### config.mk
export PLATFORM = ihp-sg13g2
export DESIGN_NAME = mem_arbiter
export DESIGN_NICKNAME = d
export VERILOG_FILES = /design/src/rtl/brisc_pkg.sv /design/src/rtl/mem_arbiter_rr_pick2.sv /design/src/rtl/mem_arbiter.sv
export SDC_FILE = /design/constraint.sdc
export NUM_CORES = 1
export LEC_CHECK = 0
export BUFFER_PORTS_ARGS = -buffer_cell sg13g2_buf_2
export CAP_MARGIN = 20
export CORE_MARGIN = 35
export CORE_UTILIZATION = 25
export CTS_CLUSTER_SIZE = 7
export DETAILED_ROUTE_END_ITERATION = 10
export HOLD_SLACK_MARGIN = 0.08
export PLACE_DENSITY = 0.51
export SKIP_LAST_GASP = 1
export SYNTH_ARGS = -nofsm -noshare
export SYNTH_HDL_FRONTEND = slang
export SYNTH_SLANG_ARGS = --single-unit
### constraint.sdc
create_clock -name clk -period 1.6 [get_ports clk]
set_input_delay 0.4 -clock clk [delete_from_list [all_inputs] [get_ports clk]]
set_output_delay 0.4 -clock clk [all_outputs]
set_load 0.03 [all_outputs]
### src/rtl/brisc_pkg.sv
// rtl/brisc_pkg.sv - shared core constants and memory-arbiter types
package brisc_pkg;

  localparam int ADDRESS_BITS           = 32;
  localparam int CACHE_LINE_OFFSET_BITS = 6;
  localparam int TAG_BITS               = ADDRESS_BITS - CACHE_LINE_OFFSET_BITS;
  localparam int REG_LEN                = 32;
  localparam int CACHE_LINE_LEN         = 512;

  // Memory command encoding follows the cache convention: 1 = load.
  localparam logic MEM_LOAD  = 1'b1;
  localparam logic MEM_STORE = 1'b0;

  typedef enum logic [1:0] {IDLE, BUSY_I, BUSY_D, RESP} arb_state_e;
  typedef enum logic {OWN_I, OWN_D} owner_e;

endpackage

### src/rtl/mem_arbiter_rr_pick2.sv
// rtl/mem_arbiter_rr_pick2.sv - combinational 2-way round-robin selector
module rr_pick2 (
  input  logic [1:0] req,
  input  logic       last,
  output logic [1:0] gnt
);

  // On a tie the requester that did not win last time is favoured.
  always_comb begin
    gnt = 2'b00;
    case (req)
      2'b01:   gnt = 2'b01;
      2'b10:   gnt = 2'b10;
      2'b11:   gnt = last ? 2'b01 : 2'b10;
      default: gnt = 2'b00;
    endcase
  end

endmodule

### src/rtl/mem_arbiter.sv
// rtl/mem_arbiter.sv - shares the main-memory port between the I and D caches
import brisc_pkg::*;

module mem_arbiter #(
  parameter int ADDR_W = TAG_BITS,
  parameter int DATA_W = REG_LEN,
  parameter int LINE_W = CACHE_LINE_LEN
) (
  input  logic              clk,
  input  logic              rst_n,
  input  logic              i_req,
  input  logic [ADDR_W-1:0] i_addr,
  output logic              i_grant,
  output logic              i_resp,
  input  logic              d_req,
  input  logic              d_store,
  input  logic [ADDR_W-1:0] d_addr,
  input  logic [DATA_W-1:0] d_wdata,
  output logic              d_grant,
  output logic              d_resp,
  output logic [LINE_W-1:0] fill_out,
  output logic              mem_req,
  output logic              mem_instr,
  output logic [ADDR_W-1:0] mem_addr,
  output logic [DATA_W-1:0] mem_wdata,
  input  logic              mem_resp,
  input  logic [LINE_W-1:0] mem_fill
);

  arb_state_e state;
  owner_e     last_owner;
  logic [1:0] gnt;

  // Index 0 is the I cache, index 1 the D cache.
  rr_pick2 u_pick (
    .req  ({d_req, i_req}),
    .last (last_owner == OWN_D),
    .gnt  (gnt)
  );

  always_ff @(posedge clk) begin
    if (!rst_n) begin
      state      <= IDLE;
      last_owner <= OWN_I;
      i_grant    <= 1'b0;
      d_grant    <= 1'b0;
      mem_instr  <= MEM_LOAD;
      mem_addr   <= '0;
      mem_wdata  <= '0;
      fill_out   <= '0;
    end else begin
      i_grant <= 1'b0;
      d_grant <= 1'b0;
      case (state)
        IDLE: begin
          if (gnt[1]) begin
            state      <= BUSY_D;
            last_owner <= OWN_D;
            d_grant    <= 1'b1;
            mem_addr   <= d_addr;
            mem_wdata  <= d_wdata;
            mem_instr  <= d_store ? MEM_STORE : MEM_LOAD;
          end else if (gnt[0]) begin
            state      <= BUSY_I;
            last_owner <= OWN_I;
            i_grant    <= 1'b1;
            mem_addr   <= i_addr;
            mem_instr  <= MEM_LOAD;
          end
        end
        BUSY_I, BUSY_D: begin
          if (mem_resp) begin
            // A store leaves the last fill line in place.
            if (mem_instr == MEM_LOAD) begin
              fill_out <= mem_fill;
            end
            state <= RESP;
          end
        end
        RESP:    state <= IDLE;
        default: state <= IDLE;
      endcase
    end
  end

  assign mem_req = (state == BUSY_I) || (state == BUSY_D);
  assign i_resp  = (state == RESP) && (last_owner == OWN_I);
  assign d_resp  = (state == RESP) && (last_owner == OWN_D);

endmodule

==> results.md, run 1 <==
- TritonCTS clock tree: built
- Root Driver: buf_16
- Drt wl/cell: 38.5 um
- Total power: 43.2 mW
- # setup viols final: 0
- Grt Metal2 use: 20.3%
- Most frequent cells in the layout: buf_2, tiehi, nand2_1, dfrbpq_1, nand3_1
- CTS buffer count: 100
- Clock Latency Late Sink: 350 ps
- Crit path capture type: register
- Post-synthesis compound-gate area fraction: 11.7%
- Initial antenna violation count: 0
- P per Cell Area: 625 nW/um2
- Critical path class: register to register
- Vias/cell: 5.30
- Vias in the first global route: 25884
- Starting density of the core: 25.2%
- Seq pwr share: 50.3%
- Core Box Area: 194000 um2
- Synth warnings: 1
- Worst slew margin: 87.4%
- Post-DP HPWL: 162000 um
- Final RePlAce weighted congestion: 0.660
- Pin count of the biggest net entering global routing: 17
- DRT Pass-1 Iters: 4
- Die Span Y: 512 um
- Synth area leaders: dfrbpq_1, nand3_1, o21ai_1, nand2_1, buf_8
- Gate Count Post-Synth: 2609
- Synth Cell Area: 48800 um2
- # clock sinks: 576
- Worst VDD drop: 0.0222 V
- First-pass GRT wire length: 243000 um
- Net switching power: 9.46 mW
- Max cap viols: 0
- RSZ-0062 raised after global routing: no
- # H-tree levels: 4
- Multiplexer area fraction after synthesis: 0%
- Final Core Density: 35.7%
- Detail Route Antenna Nets: 0
- Clock transition at path regs: 20 ps
- Maximum clock rate: 681 MHz
- Fin nets: 5384
- Outcome: finished, violations left
- Drt drc: 0
- Failing checks: max-fanout violations
- Final min period: 1470 ps
- Fin. max-slew vios: 0
- Hold Crit Class: input port to register
- Largest family of logic cells by synthesized area: simple AND/OR/NAND/NOR gates
- WL final: 185000 um
- Top cell type by total area after synthesis: dfrbpq_1
- Multi-input gate area: 15000 um2
- Final Hold Vio Count: 0
- Worst-path fanout max: 8
- Number of distinct library cells after synthesis: 19
- Yosys reg bits: 576
- Final clock skew: 8.60 ps
- Synth-to-Final Area Change: 41.6%
- Sequential share of the synthesized area: 57.8%
- Actual slew at the worst max-slew pin: 317 ps
- Arr. time, crit path: 1690 ps
- Layer with the highest usage: Metal2
- Share of the synthesized area in the top cell type: 57.8%
- FILL cells: 12590
- Sw Ratio: 21.9%
- Metal4 Usage GRT: 0.226%
- Total congestion overflow: 0
- Ant diodes: 0
- Syn_area_per_cell: 18.7 um2
- P_leak: 8190 nW
- Seq. cell area: 28200 um2
- Gr usage total: 8.73%
- Cell Int Power: 33.7 mW
- Logic pwr share: 14.5%
- Hold WS: 210 ps
- Most common cell after layout, fill and taps aside: buf_2
- CP Launch Type: register
- Vias: 25398
- I/O pin cnt: 1178
- Tcrit/Tclk final: 91.8%
- CTS Buffer Depth: 3
- FF-to-FF setup slack: 130 ps
- Required time of the critical path: 1820 ps
- First DRT Iteration DRCs: 1315
- Share of cells above drive strength 1: 30.0%
- Max-fanout violation count: 1
- Simple-Gate Fraction of Synth Area: 18.9%
- Buffers added on ports: 1177
- Number of well taps: 0
- Die Wd: 512 um
- Clock power share: 35.2%
- Metal3 Usage GRT: 14.9%
- Post-synthesis xor/xnor area fraction: 0.0297%
- Site row count: 116
- Die ar.: 262000 um2
-- layer usage --
layer | wire length (um) | vias up
Metal5 | 61 | -
Metal4 | 3190 | 4
Metal3 | 85900 | 337
Metal2 | 95500 | 11849
Metal1 | - | 13208
-- path summary, 6_finish.rpt --
check,start,end,cells after the start
hold reg to reg,fill_out[199],fill_out[199],2
setup / recovery,state[0],fill_out[422],9
hold / removal,mem_fill[217],fill_out[217],3
setup reg to reg,state[0],fill_out[422],9
-- cells in the mapped netlist, drive strengths merged --
| cell | n |
|---|---|
| a221oi | 1 |
| nor2 | 9 |
| xor2 | 1 |
| nor2b | 2 |
| and2 | 1 |
| a21oi | 87 |
| buf | 264 |
| o21ai | 540 |
| and3 | 1 |
| nand2 | 575 |
| tiehi | 1 |
| nand3 | 546 |
| inv | 4 |
| nand2b | 1 |
| dfrbpq | 576 |
-- logic make-up after synthesis --
logic type | Yosys count
AOI/OAI and AO/OA | 628
DFF | 576
and+or+nand+nor | 1135
other | 1
buffers and inverters | 268
xor gates and xnor gates | 1
-- state kept, by name (all words and copies together) (netlist names) --
name / count
mem_wdata: 32
fill_out: 512
state: 2
last_owner: 1
mem_instr: 1
i_grant: 1
d_grant: 1
mem_addr: 26
-- final cells by class --
class	instances	share of cell area, %
multi-input cells	1764	21.6
repair buffers	1760	24.0
clock inverters	2	0.0236
clock buffers	113	7.42
tie cells	576	6.05
flip-flops and latches	576	40.8
inverters	4	0.0315
-- power by group through the flow --
stage / Sequential (mW) / Combinational [mW] / Clock, mW
after floorplan: 23.0 / 3.10 / 0
after global placement: 21.9 / 6.16 / 0
after detailed placement: 21.9 / 6.15 / 0
after CTS: 21.7 / 6.28 / 15.4
after global routing: 21.8 / 6.76 / 16.0
final: 21.7 / 6.27 / 15.2
-- worst max-delay path: stages, from the launching register on --
cell and delay [ps]:
dfrbpq_1 220, xor2_1 140, and3_2 210, buf_8 120, buf_8 80, buf_4 120
buf_2 130, buf_1 140, nand3_1 110, o21ai_1 50
-- through the flow --
step	TNS (ps)	instance area, um2	setup slack (ps)	instances
2_1_floorplan	0	53000	286	3184
3_3_place_gp	0	62700	85.3	4595
3_5_place_dp	-5910	62700	-130	4607
4_1_cts	0	69000	10.2	4788
5_1_grt	0	69100	10.2	4795
6_report	0	69100	131	4795
-- what timing repair did --
| action | in CTS | in global routing |
|---|---|---|
| setup buffers | 0 | 0 |
| pin swaps | 0 | 1 |
| hold buffers | 66 | 7 |
| cloned | 0 | 0 |
| gates resized for setup | 2 | 7 |
| hold endpoints to repair | 66 | 7 |
| setup endpoints to repair | 40 | 66 |
Power figures use the tool's default switching activity.
==> run 2, diff against run 1 <==
- CORE_UTILIZATION: 25 -> 30
- PLACE_DENSITY: 0.51 -> 0.58
- SYNTH_HIERARCHICAL: unset -> 1
==> run 2 against run 1 <==
Worst setup slack worse by 26 ps. Highest routed layer unchanged. Count of clock-buffer cells in the layout up 1. Hold slack better by 8.3 ps. The flow still finishes with violations (max-fanout violations). Combinational power up 26%. Final cell count down 3.9%. Power up 4.8%. Via count down 7.1%. Critical path type is now register to output pin.
==> results.md, run 2 <==
- Worst VDD drop: 0.0123 V (-45%)
- Most common cell after layout, fill and taps aside: buf_2
- Synth Flop Type: dfrbpq_1
- DRT Pass-1 Iters: 5 (+1)
- Drt wl/cell: 40.4 um (+5.0%)
- Critical-path cell list: buf_1 > inv_1 > nor3_2 > buf_4
- CP bufs+invs: 3 (-2)
- # clock sinks: 576 (unchanged)
- Max cap viols: 0 (unchanged)
- TritonCTS clock tree: built
- Buffers added on ports: 1177 (unchanged)
- Commonest cells in the synthesized netlist: and2_1, dfrbpq_1, mux2_1, buf_1, nor3_1
- Layer with the highest usage: Metal2
- Yosys reg bits: 576 (unchanged)
- # H-tree levels: 4 (unchanged)
- Hold Path Origin: d_wdata[13]
- CP Launch Type: register
- Fin. max-slew vios: 0 (unchanged)
- Grt Metal2 use: 22.9% (+2.6 points)
- Crit path capture type: output pin
- Reg2Reg Launch Point: state[0]
- Final min period: 1490 ps (+25.6 ps)
- Clock transition at path regs: 30 ps (about the same)
- Clock Latency Late Sink: 360 ps (about the same)
- Vias: 23604 (-7.1%)
- First DRT Iteration DRCs: 1281 (-2.6%)
- Final RePlAce weighted congestion: 0.656 (-0.61%)
- Setup_tns: 0 ps (unchanged)
- WL final: 186000 um (+0.86%)
- Most frequent cells in the layout: buf_2, and2_1, dfrbpq_1, tiehi, mux2_1
- Metal3 Usage GRT: 16.4% (+1.5 points)
- Post-DP HPWL: 162000 um (+0.39%)
- Worst slew margin: 88.1% (+0.70 points)
- Syn_area_per_cell: 20.6 um2 (+9.9%)
- FF-to-FF End: fill_out[33]
- Cts hold-fix bufs: 0 (-100%)
- First-pass GRT wire length: 243000 um (+0.13%)
- Site row count: 109 (-6.0%)
- Worst hold path depth: 3 (unchanged)
- Synth-to-Final Area Change: 38.8%
- Vias/cell: 5.12 (-3.3%)
- Root Driver: buf_16
- Failing checks: max-fanout violations
- Synth Cell Area: 52500 um2 (+7.6%)
- Regs by FF count: fill_out (512), mem_wdata (32), mem_addr (26)
- Share of the synthesized area in the top cell type: 53.8% (-4.1 points)
- # setup viols final: 0 (unchanged)
- Required time of the critical path: 1200 ps (-620 ps)
- Core Box Area: 172000 um2 (-11%)
- Actual slew at the worst max-slew pin: 299 ps (-17.5 ps)
- FILL cells: 10517 (-16%)
- Starting density of the core: 30.5% (+5.3 points)
- Die Span Y: 488 um (-4.6%)
- Fin nets: 5197 (-3.5%)
- Hold Path End: mem_wdata[13]
- Outcome: finished, violations left
- Kind of cell adding the most delay to the critical path: buffers and inverters
- Share of cells above drive strength 1: 30.7% (+0.75 points)
- Number of distinct library cells after synthesis: 25 (+6)
- FF-to-FF setup slack: 160 ps (+30 ps)
- Total congestion overflow: 0 (unchanged)
- Largest register FFs: 512 (unchanged)
- Final clock skew: 8.24 ps (-0.366 ps)
- Total power: 45.3 mW (+4.8%)
- Critical path class: register to output pin
- Sequential share of the synthesized area: 53.8% (-4.1 points)
- Maximum clock rate: 669 MHz (-1.7%)
- P per Cell Area: 621 nW/um2 (-0.64%)
- Vias in the first global route: 25216 (-2.6%)
- Most flop-heavy register: fill_out
- Arr. time, crit path: 1090 ps (-600 ps)
- Worst-path fanout max: 7 (-1)
- Hold WS: 218 ps (+8.28 ps)
- Count leader, synth: and2_1
- Synth warnings: 4 (+3)
- Drt drc: 0 (unchanged)
- Die Wd: 488 um (-4.6%)
- Synth area leaders: dfrbpq_1, mux2_1, and2_1, buf_16, buf_1
- Worst R2R Path Depth: 6 (-3)
- I/O pin cnt: 1178 (unchanged)
- Setup bufs post-CTS: 0 (unchanged)
- RSZ-0062 raised after global routing: yes
- Pin count of the biggest net entering global routing: 17 (unchanged)
- Detail Route Antenna Nets: 0 (unchanged)
- P_leak: 6700 nW (-18%)
- Final Hold Vio Count: 0 (unchanged)
- Gr usage total: 9.73% (+0.99 points)
- Initial antenna violation count: 1 (+1)
- Max-fanout violation count: 1 (unchanged)
- CTS Buffer Depth: 3 (unchanged)
- Number of well taps: 0 (unchanged)
- Tcrit/Tclk final: 93.4% (+1.6 points)
- CTS buffer count: 100 (unchanged)
- Top cell type by total area after synthesis: dfrbpq_1
- Hold Crit Class: input port to register
- Gate Count Post-Synth: 2553 (-2.1%)
- CP max-delay cell: dfrbpq_1
- Metal4 Usage GRT: 0.249% (+0.024 points)
- Critical path's largest stage delay: 190 ps (-30 ps)
- Ant diodes: 0 (unchanged)
- Die ar.: 238000 um2 (-9.0%)
run 2: cell count changes after synthesis, sizes merged, moves of 6 or more:
cell	delta
nand3	-546
and2	+1024
nand4	+32
buf	-56
nor3	+54
o21ai	-505
nor2	-6
inv	+33
mux2	+538
nand2	-573
a21oi	-57
run 2: through the flow:
| step | setup slack [ps] | cells | utilization, % | area (um2) |
|---|---|---|---|---|
| 2_1_floorplan | 260 | 3128 | - | 56700 |
| 3_3_place_gp | 91.9 | 4480 | 39.2 | 67600 |
| 3_5_place_dp | -41.4 | 4493 | 39.3 | 67700 |
| 4_1_cts | 3.25 | 4607 | 42.3 | 72900 |
| 5_1_grt | -56.1 | 4607 | 42.3 | 72900 |
| 6_report | 106 | 4607 | 42.3 | 72900 |
run 2: logic make-up after synthesis:
kind of cell / share of synthesized area (%)
xor+xnor: 0.0277
other cells: 0.0138
buf+inv: 6.87
simple gates: 19.6
compound gates: 1.15
mux: 18.6
flops: 53.8
run 2: how the worst max path moves through the flow:
stage          slack (ps)             to  cells after the start  startpoint
2_1_floorplan         260  fill_out[169]                      8    state[1]
3_3_place_gp           90   mem_wdata[6]                      9       d_req
3_5_place_dp          -40  fill_out[430]                      7    mem_resp
4_1_cts                 3         i_resp                      4    state[1]
5_1_grt               -60         i_resp                      4    state[1]
6_report              110         i_resp                      4    state[1]
run 2: routing by layer:
metal   part of all wire [%]  wire, um
Metal5                 0.046        86
Metal4                   2.1      3920
Metal2                    52     96300
Metal3                    46     85800
run 2: repair_timing:
item | in CTS | in global routing
pin swaps | 0 | 1
resized for setup | 1 | 3
setup endpoints to repair | 1 | 17
run 2: worst reg2reg max path: stages (launching register included):
cell and delay [ps]:
dfrbpq_1 240, xor2_1 160, and3_2 200, buf_8 110, buf_1 140, buf_1 250
mux2_1 210
run 2: area by class of cell:
| cell class | count | area, um2 | share of cell area [%] |
|---|---|---|---|
| clock buffers | 114 | 5170 | 7.10 |
| inverters | 37 | 203 | 0.279 |
| multi-input cells | 1731 | 20700 | 28.4 |
| flip-flops and latches | 576 | 28200 | 38.7 |
| tie cells | 576 | 4180 | 5.74 |
| repair buffers | 1573 | 14400 | 19.8 |
run 2: where the power goes:
part	switching, mW	internal [mW]
combinational	4.28	3.59
clock	4.96	10.3
sequential	0.542	21.6
total	9.77	35.5
==> run 3, diff against run 2 <==
==> constraint.sdc (replaced) <==
create_clock -name clk -period 1.6 [get_ports clk]
set_input_delay 0.08 -clock clk [delete_from_list [all_inputs] [get_ports clk]]
set_output_delay 0.08 -clock clk [all_outputs]
set_load 0.03 [all_outputs]
==> run 3 against run 2 <==
The flow still finishes with violations (max-fanout violations). Largest power group unchanged. Highest routed layer unchanged. Hold slack got worse by 38 ps. Sequential cell count did not move. Clock skew rose by 2.2 ps. Register-to-register slack got worse by 60 ps. First-iteration DRC count rose by 31%. Sequential share of layout area fell by 4.4 points.
==> results.md, run 3 (synthesized netlist as in run 2, its figures left out) <==
- Outcome: finished, violations left
- Failing checks: max-fanout violations
- Metal3 WL post-DR: 87100 um (+1.5%)
- P_leak: 6360 nW (-5.2%)
- Core Box Area: 172000 um2 (unchanged)
- DRT Pass-1 Iters: 5 (unchanged)
- Regs by FF count: fill_out (512), mem_wdata (32), mem_addr (26)
- Worst R2R Path Depth: 8 (+2)
- Min setup slack post-route: 97.3 ps (-8.50 ps)
- Fin nets: 5762 (+11%)
- Worst slew margin: 87.4% (-0.71 points)
- Clock Latency Late Sink: 360 ps (about the same)
- CP Launch Type: input port
- WL final: 194000 um (+4.3%)
- Final min period: 1500 ps (+8.50 ps)
- FILL cells: 9709 (-7.7%)
- Kind of cell adding the most delay to the critical path: buffers and inverters
- Buffers added on ports: 1177 (unchanged)
- Site row count: 109 (unchanged)
- Share of cells above drive strength 1: 26.8% (-3.9 points)
- Post-DP HPWL: 161000 um (-0.82%)
- Die Wd: 488 um (unchanged)
- Setup_tns: 0 ps (unchanged)
- Maximum clock rate: 665 MHz (-0.57%)
- FF-to-FF End: mem_addr[23]
- Most common cell after layout, fill and taps aside: buf_2
- Worst VDD drop: 0.0189 V (+54%)
- Required time of the critical path: 1840 ps (+640 ps)
- Actual slew at the worst max-slew pin: 317 ps (+17.9 ps)
- Die ar.: 238000 um2 (unchanged)
- Routed length on Metal2: 101000 um (+4.5%)
- # clock sinks: 576 (unchanged)
- TritonCTS clock tree: built
- CTS buffer count: 100 (unchanged)
- Number of well taps: 0 (unchanged)
- CP bufs+invs: 7 (+4)
- RSZ-0062 raised after global routing: no
- CP endpoint: mem_addr[23]
- CTS Buffer Depth: 3 (unchanged)
- Pin count of the biggest net entering global routing: 17 (unchanged)
- # H-tree levels: 4 (unchanged)
- I/O pin cnt: 1178 (unchanged)
- Drt drc: 0 (unchanged)
- Fin. max-slew vios: 0 (unchanged)
- DR WL Metal4: 6420 um (+64%)
- Final Core Density: 47.7% (+5.4 points)
- Hold Crit Class: input port to register
- Max-fanout violation count: 1 (unchanged)
- Vias: 26353 (+12%)
- Max cap viols: 0 (unchanged)
- Final RePlAce weighted congestion: 0.660 (+0.64%)
- First-pass GRT wire length: 258000 um (+5.9%)
- Worst-path fanout max: 8 (+1)
- Final clock skew: 10.4 ps (+2.20 ps)
- P per Cell Area: 562 nW/um2 (-9.5%)
- Most flop-heavy register: fill_out
- CP max-delay cell: dlygate4sd3_1
- Final Hold Vio Count: 0 (unchanged)
- Vias/cell: 5.09 (-0.59%)
- Pre-CTS setup slack: 199 ps (+241 ps)
- Detail Route Antenna Nets: 0 (unchanged)
- Initial antenna violation count: 2 (+1)
- Largest register FFs: 512 (unchanged)
- Total congestion overflow: 0 (unchanged)
- Drt wl/cell: 37.5 um (-7.1%)
- Die Span Y: 488 um (unchanged)
- Vias in the first global route: 27929 (+11%)
- Reg2Reg Launch Point: last_owner
- Crit path depth: 11 (+7)
- Gr usage total: 10.1% (+0.37 points)
- # setup viols final: 0 (unchanged)
- Synth-to-Final Area Change: 56.7%
- Tcrit/Tclk final: 93.9% (+0.53 points)
- Root Driver: buf_16
- Arr. time, crit path: 1740 ps (+650 ps)
- First DRT Iteration DRCs: 1672 (+31%)
- Starting density of the core: 30.5% (unchanged)
- Crit path capture type: register
- Critical path class: input port to register
- FF-to-FF setup slack: 100 ps (-60 ps)
- Critical path's largest stage delay: 390 ps (+200 ps)
- Crit. Startpoint: d_req
- Critical-path cell list: dlygate4sd3_1 > buf_2 > inv_1 > a21oi_2 > buf_8 > buf_8 > buf_1 > mux2_1 > dlygate4sd3_1 > nor3_1 > nor3_1
- Clock transition at path regs: 20 ps (about the same)
- Most frequent cells in the layout: buf_2, and2_1, dlygate4sd3_1, dfrbpq_1, tiehi
[run 3: final cells by class]
cell class | instances | area (um2) | share of cell area, %
Antenna cell | 2 | 10.9 | 0.0132
Sequential cell | 576 | 28200 | 34.3
Timing Repair Buffer | 2138 | 23800 | 28.9
Inverter | 37 | 203 | 0.247
Tie cell | 576 | 4180 | 5.08
Clock buffer | 114 | 5170 | 6.29
Multi-Input combinational cell | 1731 | 20700 | 25.1
[run 3: tightest hold or removal path: stages]
cell    delay, ps
buf_2         150
buf_16        120
inv_2          80
nor3_1         60
[run 3: how the worst min path moves through the flow]
stage | cells after the start | end | slack (ps) | from
2_1_floorplan | 2 | mem_wdata[0] | 190 | d_wdata[0]
3_3_place_gp | 3 | mem_wdata[10] | 260 | d_wdata[10]
3_5_place_dp | 3 | mem_wdata[10] | 260 | d_wdata[10]
4_1_cts | 4 | fill_out[188] | 90 | rst_n
5_1_grt | 4 | fill_out[188] | 150 | rst_n
6_report | 4 | mem_addr[23] | 180 | rst_n
[run 3: layer usage]
layer   vias up  track usage, %  part of all wire (%)
Metal4       16           0.462                   3.3
Metal5        -               0                 0.042
Metal1    13481               -                     -
Metal3      671            16.5                    45
Metal2    12185            24.2                    52
[run 3: per-stage QoR]
stage          total power, mW  cell area [um2]  cells  hold slack (ps)
2_1_floorplan             27.6            56700   3128              185
3_3_place_gp              30.0            67200   4455              260
3_5_place_dp              30.1            67200   4456              264
4_1_cts                   46.4            82200   5172             87.4
5_1_grt                   47.6            82200   5174              145
6_report                  46.2            82200   5174              180
[run 3: timing repair]
| item | CTS | global route |
|---|---|---|
| setup endpoints to repair | 0 | 11 |
| setup buffers | 0 | 0 |
| gates resized for setup | 0 | 1 |
| hold buffers | 602 | 0 |
| endpoints found under the hold margin | 576 | 0 |
[run 3: power by group]
part / internal (mW) / switching [mW]
registers: 21.6 / 0.551
clock network: 10.3 / 4.91
logic: 4.33 / 4.54
